$ cat src/rtl/pc_sequencer_pkg.sv
// Shared encodings for the PC sequencer: PC path-select codes and FSM states.
package pc_sequencer_pkg;

    typedef enum logic [1:0] {
        PS_HOLD = 2'b00,
        PS_INC  = 2'b01,
        PS_LOAD = 2'b10,
        PS_REL  = 2'b11
    } ps_e;

    typedef enum logic [1:0] {
        RST_WAIT = 2'b00,
        REQ      = 2'b01,
        STALL    = 2'b10,
        ERR      = 2'b11
    } state_e;

    // Absolute redirects load the target; relative ones let the PC add (offset << 2).
    function automatic ps_e redirect_ps(input logic is_abs);
        return is_abs ? PS_LOAD : PS_REL;
    endfunction

endpackage

$ cat src/rtl/pc_redirect_buffer.sv
// One-entry holding register for a branch/jump redirect accepted from decode.
module pc_redirect_buffer
    import pc_sequencer_pkg::*;
(
    input  logic        clock,
    input  logic        reset,
    input  logic        enable,
    input  logic        capture,
    input  logic        clear,
    input  logic        abs_in,
    input  logic [31:0] target_in,
    output logic        valid,
    output logic        abs,
    output logic [31:0] target,
    output logic        br_ready
);

    always_ff @(posedge clock or negedge reset) begin
        if (!reset) begin
            valid  <= 1'b0;
            abs    <= 1'b0;
            target <= '0;
        end else if (clear) begin
            valid <= 1'b0;
        end else if (capture) begin
            valid  <= 1'b1;
            abs    <= abs_in;
            target <= target_in;
        end
    end

    assign br_ready = enable && !valid;

endmodule

$ cat src/rtl/pc_sequencer.sv
// Per-cycle PC controller: fetch handshake, redirect buffering/flush and fetch watchdog.
module pc_sequencer
    import pc_sequencer_pkg::*;
#(
    parameter int unsigned TIMEOUT_CYCLES = 255,
    parameter int unsigned CNT_W          = 8
) (
    input  logic        clock,
    input  logic        reset,
    output logic        imem_req,
    input  logic        imem_ack,
    input  logic        stall,
    input  logic        br_valid,
    input  logic        br_abs,
    input  logic [31:0] br_target,
    output logic        br_ready,
    output logic [1:0]  PS,
    output logic [31:0] pc_in,
    output logic        fetch_valid,
    output logic        flush,
    output logic        err_timeout
);

    localparam logic [CNT_W-1:0] WD_LAST = CNT_W'(TIMEOUT_CYCLES - 1);
    localparam logic [CNT_W-1:0] WD_MAX  = CNT_W'(TIMEOUT_CYCLES);

    state_e           state_q, state_d;
    logic [CNT_W-1:0] wd_q, wd_d;
    logic             err_q, err_d;
    ps_e              ps;
    logic             buf_valid, buf_abs, buf_clear, buf_capture, bypass;
    logic [31:0]      buf_target;

    pc_redirect_buffer u_redirect_buffer (
        .clock     (clock),
        .reset     (reset),
        .enable    (state_q != ERR),
        .capture   (buf_capture),
        .clear     (buf_clear),
        .abs_in    (br_abs),
        .target_in (br_target),
        .valid     (buf_valid),
        .abs       (buf_abs),
        .target    (buf_target),
        .br_ready  (br_ready)
    );

    // A redirect taken straight from decode on an ack cycle is never also captured.
    assign buf_capture = br_valid && br_ready && !bypass;

    always_ff @(posedge clock or negedge reset) begin
        if (!reset) begin
            state_q <= RST_WAIT;
            wd_q    <= '0;
            err_q   <= 1'b0;
        end else begin
            state_q <= state_d;
            wd_q    <= wd_d;
            err_q   <= err_d;
        end
    end

    always_comb begin
        state_d     = state_q;
        wd_d        = '0;
        err_d       = err_q;
        imem_req    = 1'b0;
        ps          = PS_HOLD;
        pc_in       = '0;
        fetch_valid = 1'b0;
        flush       = 1'b0;
        buf_clear   = 1'b0;
        bypass      = 1'b0;
        unique case (state_q)
            RST_WAIT: state_d = REQ;
            REQ: begin
                imem_req = 1'b1;
                if (!imem_ack) begin
                    if (wd_q >= WD_LAST) begin
                        wd_d    = WD_MAX;
                        err_d   = 1'b1;
                        state_d = ERR;
                    end else begin
                        wd_d = wd_q + 1'b1;
                    end
                end else if (buf_valid) begin
                    flush     = 1'b1;
                    ps        = redirect_ps(buf_abs);
                    pc_in     = buf_target;
                    buf_clear = 1'b1;
                end else if (br_valid) begin
                    flush  = 1'b1;
                    ps     = redirect_ps(br_abs);
                    pc_in  = br_target;
                    bypass = 1'b1;
                end else begin
                    fetch_valid = 1'b1;
                    if (!stall) ps = PS_INC;
                    else        state_d = STALL;
                end
            end
            STALL: begin
                if (buf_valid) begin
                    flush     = 1'b1;
                    ps        = redirect_ps(buf_abs);
                    pc_in     = buf_target;
                    buf_clear = 1'b1;
                end
                if (!stall) state_d = REQ;
            end
            ERR: ;
            default: state_d = RST_WAIT;
        endcase
    end

    assign PS          = ps;
    assign err_timeout = err_q;

endmodule

$ cat config.mk
export PLATFORM = asap7
export DESIGN_NAME = pc_sequencer
export DESIGN_NICKNAME = d
export VERILOG_FILES = /design/src/rtl/pc_sequencer_pkg.sv /design/src/rtl/pc_redirect_buffer.sv /design/src/rtl/pc_sequencer.sv
export SDC_FILE = /design/constraint.sdc
export NUM_CORES = 1
export LEC_CHECK = 0
export ABC_AREA = 1
export BUFFER_PORTS_ARGS = -buffer_cell BUFx2_ASAP7_75t_R
export CORE_MARGIN = 2
export CORE_UTILIZATION = 49
export CORNER = BC
export DETAILED_ROUTE_END_ITERATION = 12
export GPL_TIMING_DRIVEN = 0
export PLACE_DENSITY = 0.74
export SYNTH_ARGS = -nofsm -noshare
export SYNTH_HDL_FRONTEND = slang
export SYNTH_SLANG_ARGS = --single-unit
$ cat constraint.sdc
# times in ps, capacitances in fF
create_clock -name clock -period 180 [get_ports clock]
set_input_delay 27 -clock clock [delete_from_list [all_inputs] [get_ports clock]]
set_output_delay 27 -clock clock [all_outputs]
set_load 10 [all_outputs]
# After elaboration in Yosys (flattened, before gate mapping)
# Cells that the tools add are included.
# totals
register_bits	45
in_bits	38
output_inout_bits	39
# op_classes
n_addsub	1
order_cmp	1
n_eq_ne	8
mux	40
bitwise_logic	2
n_reduce_logical	11
# op_table
operator	n
$mux W32	4
$pmux W32 S2	1
$mux W8	3
$mux W2	10
$mux W1	18
$ne A3 B3 Y1 const B	4
$add A8 B1 Y8 const B	1
$ge A8 B8 Y1 const B	1
$pmux W2 S3	1
$reduce_and A6 Y1	1
$ne A2 B2 Y1 const B	2
$pmux W1 S2	2
$pmux W2 S2	1
$logic_and A1 B1 Y1	3
$reduce_and A3 Y1	1
$reduce_bool A3 Y1	1
$eq A2 B1 Y1 const B	1
$eq A2 B2 Y1 const B	1
$logic_not A1 Y1	2
$logic_not A2 Y1	1
$not A1 Y1	2
$reduce_and A2 Y1	1
$reduce_bool A2 Y1	1

# Depth between registers and ports, before layout
# Gate-level depths: netlist (run 1).
# logic_depth
word_depth	8
depth_mapped	7
depth_no_buf	6

# Cells and area by module
# Synthesis (run 1) repeated with hierarchy kept, for this count alone.
# unflattened
hier_cells	372
area_unflattened_um2	56.483
# by_module_without_submodules
mod	instances	cells_each	area_per_inst_um2
pc_redirect_buffer	1	186	36.144
pc_sequencer	1	186	20.339

# Worst setup path after synthesis (run 1)
# OpenSTA, ideal clock, no wires.
# synth_timing
kind	reg-to-output
startpoint	register u_redirect_buffer.valid
endpoint	output port PS[1]
t_arrival_ps	179.5
required_time_ps	153.0
path_slack_ps	-26.5
path_stages_with_launch	6
path_buffers	1
cell_sequence	DFFASRHQNx1 INVx1 NOR2x1 INVx1 AO21x1 BUFx2
# synth_via
elab_chain_len	3
word_cells_on_any_way	4
# synth_rtl
element	line	text
from (decl)	pc_redirect_buffer.sv:12	output logic valid,
from (signal assigned)	pc_redirect_buffer.sv:20	valid <= 1'b0;
from (signal assigned)	pc_redirect_buffer.sv:24	valid <= 1'b0;
from (signal assigned)	pc_redirect_buffer.sv:26	valid <= 1'b1;
$mux W2	pc_sequencer.sv:86	end else if (buf_valid) begin
$mux W2	pc_sequencer.sv:78	if (!imem_ack) begin
$pmux W2 S2 *	pc_sequencer.sv:74	unique case (state_q)
to (decl)	pc_sequencer.sv:17	output logic [1:0] PS,
# Every way passes the cells marked *; elsewhere a longest branch is shown, timed or not.

# Worst setup path after layout (run 1)
# layout_timing
startpoint	register state_q[0]
endpoint	output port pc_in[19]
# layout_via
elab_chain_len	2
word_cells_on_any_way	3
# layout_rtl
element	line	text
from (decl)	pc_sequencer.sv:27	state_e state_q, state_d;
from (signal assigned)	pc_sequencer.sv:57	state_q <= state_d;
$eq A2 B2 Y1 / $eq A2 B1 Y1 (equally long branches)	pc_sequencer.sv:74	
$pmux W32 S2 *	pc_sequencer.sv:74	
to (decl)	pc_sequencer.sv:18	output logic [31:0] pc_in,
# Marked as above.

==> metrics.txt, run 1 <==
status complete, but fails checks; failing checks setup timing; DP HPWL about 640 um; global placer's final weighted congestion 0.5590; post-synth cell types 27; CTS Buffer Depth 2; share of post-route cells with drive strength above 1 0.4442; largest net degree at the start of global routing 46; vias per cell about 5.9; clk root buf BUFx2; Setup crit end kind output pin; die area around 170 um^2; Seq cells post-synth 45; Rel. slew slack 0.5032; first-pass GRT wire length 1493 um; # port buffers between 70 and 80; crit path time final about 240 ps; sw frac 0.4540; initial core utilization 0.5152; synth top area cells DFFASRHQNx1 43%, OAI22x1 12%, OAI21x1 12%; Vias around 3000; simple-gate area share of the yosys netlist 0.1553; pwr dens around 43000 nW/um^2; htree depth 2; FF-to-FF Start state_q[0]; worst hold path class in2async; Fin Setup TNS -2410 ps; crit path launch type flop; Core Region slightly below 80 um^2; CP required 153 ps; vias in the first global route around 3000; worst-skew pair later-pin latency 40 ps; Leakage Power 0.03759 uW; ys flop type DFFASRHQNx1; mean routed wirelength per cell about 1.8 um; mapped cell area ~40 um^2; register share of total power 0.284; Worst Skew 4.170 ps; # setup viols final about 70; xor/xnor share of the synthesized area 0.01206; nets approximately 500; CTS clock-pin slew for the worst setup and hold paths between 20 and 30 ps; average cell area after synthesis 0.1506 um^2; Place WS -42.41 ps; All-Layer GR Usage 0.06754; final hold viol count 0; starting DRC count in detailed routing about 110; Area Growth Syn to Fin 51.88%; async set or reset register ratio after synthesis 1.000; synth warn 1; overall power roughly 2600 uW; CP Max Fanout 6; die outline width around 13 um; num rows 32; Psw between 1000 and 1500 uW; adder-cell area share of the yosys netlist 0; fmax about 4200 MHz; area fraction of the dominant cell type after synthesis 0.4275; Max Slew Vio Count 0; global route total overflow 0; Int Power 1408 uW; post-layout util 0.7826; diodes inserted 0; Num CTS Buffers 5; final hold slack 5.411 ps; post-synthesis compound-gate area fraction 0.2766; WL final ~920 um; CTS tree built; main combinational cell family by area after synthesis compound AO/OA/AOI/OAI gates; I/O pins 77; Setup CP Type reg2out; FILL cells 364; RSZ-0062 raised after global routing true; CTS sink count 45; post-route ant nets 0; Mapped Cells between 200 and 300; first-pass iteration count of the detailed router 3; Comb pwr share 0.639; maximum vdd drop about 0.011 V; Least-Margin Pin Slew 159.0 ps; arrival time at the worst endpoint between 200 and 250 ps; drt drc 0; Max Cap Violations 0; Synth area leader DFFASRHQNx1; sequential-to-total area share from yosys stat 0.4275; Setup WS post-layout -60.27 ps; clock share of power 0.077; chip height ~13 um; Final period util 1.335; start point of the critical path state_q[0]
metal layers:
| layer | vias to the layer above | GRT usage | wire [um] |
|---|---|---|---|
| M1 | 1194 | - | - |
| M2 | 1686 | 0.1458 | 345 |
| M3 | 149 | 0.1342 | 446 |
| M4 | 43 | 0.03022 | 95 |
| M5 | 0 | 0.01950 | 37 |
| M6 | 0 | 0 | 0 |
| M7 | - | 0 | 0 |
layout by cell type (no fill, tap or decap), types with 3 or more instances in the layout:
| cell type | count |
|---|---|
| NAND2x1 | 29 |
| NAND2x2 | 14 |
| OAI22x1 | 32 |
| OA21x2 | 7 |
| DFFASRHQNx1 | 45 |
| BUFx6f | 46 |
| TIEHIx1 | 45 |
| AND2x2 | 3 |
| NOR2x2 | 3 |
| BUFx3 | 22 |
| NOR2x1 | 13 |
| INVx1 | 40 |
| BUFx12f | 16 |
| OAI21x1 | 40 |
| BUFx2 | 77 |
| AOI21x1 | 4 |
what timing repair did:
item                                    in CTS  in global routing
endpoints found under the setup margin      69                 72
setup buffers                               24                  6
cloned                                       5                  1
gates resized for setup                    143                 19
hold endpoints to repair                    33                  0
hold buffers                                33                  0
pin swaps                                    8                  8
per-stage QoR:
step,cell area (um^2),instances
after floorplan,42.21,309
after global placement,49.62,449
after detailed placement,49.62,449
after CTS,59.38,518
after global routing,60.61,521
final,60.61,521
power by group through the flow:
stage | clock (uW) | sequential [uW] | combinational, uW
6_report | 199 | 733 | 1650
5_1_grt | 212 | 744 | 1700
3_5_place_dp | 0 | 762 | 1200
4_1_cts | 203 | 733 | 1600
2_1_floorplan | 0 | 746 | 997
3_3_place_gp | 0 | 759 | 1190
registers in the layout, indices dropped and copies added (netlist names):
name and flops:
u_redirect_buffer.target 32, wd_q 8, state_q 2, err_timeout 1, u_redirect_buffer.abs 1, u_redirect_buffer.valid 1
logic make-up after synthesis:
kind of cell | Yosys count
AOI/OAI and AO/OA | 88
and+or+nand+nor | 67
buffers and inverters | 61
DFF | 45
xor gates and xnor gates | 3
other | 1
synthesized netlist by cell type (2+ instances only):
library cell and instances:
AND2x2 3, AO21x1 4, AOI21x1 4, BUFx12f 7, BUFx2 2, BUFx5 2, BUFx6f 5, DFFASRHQNx1 45
INVx1 41, INVx4 2, NAND2x1 43, NOR2x1 15, OA21x2 7, OAI21x1 40, OAI22x1 32, XOR2x2 2
critical path: stages, from the launching register on:
cell and delay (ps):
DFFASRHQNx1 56, BUFx3 21, NAND2x2 9, AO21x1 16, BUFx6f 18, BUFx4f 18
OAI22x1 12, BUFx6f 18
path summary, 6_finish.rpt:
check | slack [ps] | to | cells past startpoint
max reg2reg | -14 | u_redirect_buffer.target[13] | 10
max | -60 | pc_in[19] | 7
min reg2reg | 38 | err_timeout | 1
max in group asynchronous | 135 | wd_q[2] | 1
min in group clock | 7 | u_redirect_buffer.target[5] | 4
min | 5 | u_redirect_buffer.target[23] | 1
area by class of cell:
cell class	count	area, um^2	share of cell area
inverter	44	2.056	0.03392
timing repair buffer	142	14.94	0.2466
tap	64	1.866	0.03079
clock buffer	6	0.5978	0.009863
sequential	45	17.06	0.2815
multi-input combinational	158	18.68	0.3082
tie	45	1.968	0.03248
buffer	16	3.368	0.05557
clock inverter	1	0.07290	0.001203
(Power assumes the default switching activity.)
==> inputs of run 2 (changes only) <==
- TNS_END_PERCENT: not set -> 5
==> metrics.txt, run 2 (synthesis gave the netlist of run 1 again) <==
Setup crit end kind output pin; clk root buf BUFx2; Max Cap Violations 0; Num CTS Buffers 5; biggest regs u_redirect_buffer.target (32), wd_q (8), state_q (2); die area 169.6 um^2; fmax approximately 4100 MHz; Placed Cells around 450; most frequent cells in the layout 78 x BUFx2, 45 x DFFASRHQNx1, 45 x TIEHIx1, 43 x NAND2x1, 41 x INVx1; Leakage Power around 0.034 uW; slack of the worst reg-to-reg path -11 ps; first-pass iteration count of the detailed router 2; slowest CP cell DFFASRHQNx1; chip height about 13 um; global placer's final weighted congestion 0.5309; failing checks setup timing; largest net degree at the start of global routing 46; max FFs per register 32; Core Region 77.45 um^2; drt drc 0; crit path time final ~240 ps; FILL cells 400; post-route ant nets 0; CTS tree built; CP required around 150 ps; worst-skew pair later-pin latency roughly 42 ps; CTS sink count between 40 and 50; share of post-route cells with drive strength above 1 0.3841; Max Slew Vio Count 0; final hold viol count 0; status complete, but fails checks; Setup CP Type reg2out; nets 477; first-pass GRT wire length approximately 1400 um; max incr delay on CP 49 ps; Area Growth Syn to Fin 43.00%; arrival time at the worst endpoint 215 ps; CTS clock-pin slew for the worst setup and hold paths about 32 ps; DP HPWL about 640 um; Rel. slew slack 0.5165; WP buf/inv 5; pwr dens 42250 nW/um^2; Vias 2943; commonest non-fill, non-tap cell in the layout BUFx2; RSZ-0062 raised after global routing true; die outline width ~13 um; Least-Margin Pin Slew around 150 ps; All-Layer GR Usage 0.06423; crit path launch type flop; # port buffers 76; diodes inserted 0; worst hold path class in2async; # setup viols final 68; I/O pins 77; CP Max Fanout 5; vias in the first global route approximately 2800; CTS Buffer Depth 2; vias per cell just under 6; num rows 32; Worst Skew roughly 5.0 ps; mean routed wirelength per cell ~1.7 um; final hold slack approximately 4.4 ps; CP top delay family buffers and inverters; initial core utilization 0.5152; Cell Count, Final, Fillers Out around 500; Setup WS post-layout -61.72 ps; Final period util 1.343; maximum vdd drop around 0.011 V; global route total overflow 0; htree depth 2; CP Cell Sequence BUFx3 > INVx4 > NAND3x2 > AO21x1 > BUFx3 > BUFx6f > OAI22x1 > BUFx6f; WL final between 800 and 900 um; starting DRC count in detailed routing about 130; most flop-heavy register u_redirect_buffer.target
## run 2: area by class of cell
cell class	instances	area, um^2	share of cell area
Buffer	16	3.266	0.05723
Clock buffer	6	0.5395	0.009453
Clock inverter	2	0.1604	0.002810
Inverter	44	2.041	0.03577
Multi-Input combinational cell	158	17.88	0.3132
Sequential cell	45	17.06	0.2989
Tap cell	64	1.866	0.03270
Tie cell	45	1.968	0.03449
Timing Repair Buffer	124	12.29	0.2154
## run 2: per-stage QoR
stage          worst slack [ps]  instance area (um^2)  setup TNS [ps]  power (uW)  utilization
3_5_place_dp             -41.88                 49.60           -1315        1957       0.6404
4_1_cts                  -59.84                 55.93           -2232        2357       0.7221
3_3_place_gp             -41.07                 49.60           -1333        1946       0.6404
2_1_floorplan            -22.74                 42.19          -710.6        1742            -
5_1_grt                  -70.98                 57.07           -2945        2491       0.7368
6_report                 -61.72                 57.07           -2371        2411       0.7368
## run 2: worst paths after layout
check,from,to,cells after the start
setup / recovery,state_q[0],pc_in[13],8
hold / removal,reset,u_redirect_buffer.target[24],1
setup reg to reg,state_q[0],u_redirect_buffer.target[14],9
hold reg to reg,err_timeout,err_timeout,1
max in group asynchronous,reset,u_redirect_buffer.target[7],1
min in group clock,br_target[9],u_redirect_buffer.target[9],4
## run 2: worst reg2reg max path, delay by kind of cell, from the launching register on
family                 cells  stage delay [ps]
and+or+nand+nor            2               23
AOI/OAI and AO/OA          1               14
buffers and inverters      6               93
DFF                        1               49
## run 2: where the power goes
part           internal (uW)  switching, uW
Sequential               571            161
Combinational            644            837
Clock                   70.0            129
## run 2: metal layers
| metal | share of wire | track usage | vias to the layer above | routed length, um |
|---|---|---|---|---|
| M1 | - | - | 1159 | - |
| M2 | 0.38 | 0.1441 | 1586 | 337 |
| M3 | 0.47 | 0.1213 | 156 | 415 |
| M4 | 0.092 | 0.02618 | 42 | 81 |
| M5 | 0.050 | 0.02316 | 0 | 44 |
| M6 | 0 | 0 | 0 | 0 |
| M7 | 0 | 0 | - | 0 |
## run 2: what timing repair did
item	CTS	global route
hold buffers	33	0
endpoints found under the setup margin	69	72
setup buffers	8	3
gates cloned	0	4
gates resized for setup	107	12
pin swaps	1	3
hold endpoints to repair	33	0
==> inputs of run 3 (changes only) <==
--- a/constraint.sdc
+++ b/constraint.sdc
@@ -3,3 +3,3 @@
 set_input_delay 27 -clock clock [delete_from_list [all_inputs] [get_ports clock]]
 set_output_delay 27 -clock clock [all_outputs]
-set_load 10 [all_outputs]
+set_load 0.5 [all_outputs]
==> metrics.txt, run 3 (synthesis gave the netlist of run 1 again) <==
CTS tree built; Setup CP Type reg2out; biggest regs u_redirect_buffer.target (32), wd_q (8), state_q (2); DP HPWL roughly 640 um; post-route ant nets 0; Least-Margin Pin Slew approximately 150 ps; vias per cell a little under 6; Setup crit end kind output pin; Vias 2963; fmax ~4300 MHz; most flop-heavy register u_redirect_buffer.target; first-pass iteration count of the detailed router 4; arrival time at the worst endpoint between 200 and 250 ps; CP required 153 ps; die area approximately 170 um^2; RSZ-0062 raised after global routing true; Max Cap Violations 0; worst hold path class in2async; final instance area approximately 54 um^2; htree depth 2; CTS sink count 45; All-Layer GR Usage 0.06405; slowest CP cell DFFASRHQNx1; crit path launch type flop; largest net degree at the start of global routing 46; commonest non-fill, non-tap cell in the layout BUFx2; max incr delay on CP ~47 ps; global placer's final weighted congestion 0.5526; CTS clock-pin slew for the worst setup and hold paths between 30 and 40 ps; die outline width roughly 13 um; CP top delay family buffers and inverters; DR WL M4 slightly below 90 um; max FFs per register 32; Placed Cells between 400 and 500; first-pass GRT wire length between 1000 and 1500 um; I/O pins 77; failing checks setup timing; most frequent cells in the layout 84 x BUFx2, 45 x DFFASRHQNx1, 45 x TIEHIx1, 43 x NAND2x1, 43 x BUFx3; WL final 857 um; num rows 32; cell repeated most along the worst path BUFx3; slack of the worst reg-to-reg path -9 ps; mean routed wirelength per cell around 1.7 um; final hold slack between 7 and 8 ps; CP Cell Sequence BUFx3 > INVx4 > NAND3x2 > OR2x2 > BUFx6f > BUFx12f > OAI22x1 > BUFx3; initial core utilization 0.5152; # port buffers between 70 and 80; Leakage Power between 0.02 and 0.03 uW; starting DRC count in detailed routing 107; Num CTS Buffers 5; worst-skew pair later-pin latency 40 ps; maximum vdd drop roughly 0.0088 V; Area Growth Syn to Fin 36.21%; M3 WL post-DR ~400 um; drt drc 0; DRT M2 WL approximately 340 um; nets 475; Final period util 1.283; FILL cells approximately 430; clk root buf BUFx2; Place WS -27.24 ps; Rel. slew slack 0.5363; CTS Buffer Depth 2; chip height 13.02 um; status complete, but fails checks; placed inst area about 49 um^2; Worst Skew 4.063 ps; Cell Count, Final, Fillers Out about 500; global route total overflow 0; final hold viol count 0; Max Slew Vio Count 0; # setup viols final between 60 and 70; pwr dens 35080 nW/um^2; Core Region slightly below 80 um^2; diodes inserted 0; Setup WS post-layout -50.89 ps; crit path time final between 200 and 250 ps; WP buf/inv 5; vias in the first global route approximately 2900; CP Max Fanout 10; share of post-route cells with drive strength above 1 0.3790
-- run 3: layer usage --
layer | track usage | share of wire | vias to the layer above
M5 | 0.01780 | 0.037 | 0
M3 | 0.1203 | 0.47 | 154
M1 | - | - | 1155
M2 | 0.1482 | 0.39 | 1616
M7 | 0 | 0 | -
M6 | 0 | 0 | 0
M4 | 0.02737 | 0.10 | 38
-- run 3: worst paths after layout --
check | startpoint | end | depth (start not counted)
hold reg to reg | err_timeout | err_timeout | 1
setup / recovery | state_q[0] | pc_in[2] | 8
hold / removal | reset | u_redirect_buffer.target[25] | 1
max in group asynchronous | reset | wd_q[7] | 1
setup reg to reg | state_q[0] | u_redirect_buffer.target[3] | 9
min in group clock | br_target[11] | u_redirect_buffer.target[11] | 4
-- run 3: timing repair --
action,CTS,global route
setup buffers,11,1
endpoints found under the setup margin,68,72
pin swaps,3,9
endpoints found under the hold margin,33,0
gates resized for setup,37,3
hold buffers,33,0
-- run 3: final cells by class --
class | instances | area, um^2 | share of cell area
inverter | 44 | 2.056 | 0.03782
buffer | 17 | 3.412 | 0.06277
tap | 64 | 1.866 | 0.03433
tie | 45 | 1.968 | 0.03621
multi-input combinational | 158 | 17.71 | 0.3259
timing repair buffer | 121 | 9.594 | 0.1765
clock buffer | 7 | 0.6124 | 0.01127
sequential | 45 | 17.06 | 0.3138
clock inverter | 1 | 0.07290 | 0.001341
-- run 3: power breakdown --
part           switching (uW)  leakage (uW)  total, uW  internal [uW]
logic                     472        0.0239        977            505
clock network             123      0.000462        196           73.1
registers                 162       0.00510        733            571
total                     757        0.0295       1910           1150
-- run 3: metrics by stage --
stage | total power (uW) | utilization | setup TNS, ps
floorplan | 1382 | - | -38.28
global placement | 1585 | 0.6357 | -794.7
detailed placement | 1596 | 0.6357 | -859.7
CTS | 1908 | 0.6997 | -1827
global route | 1982 | 0.7018 | -2458
finish | 1907 | 0.7018 | -1944
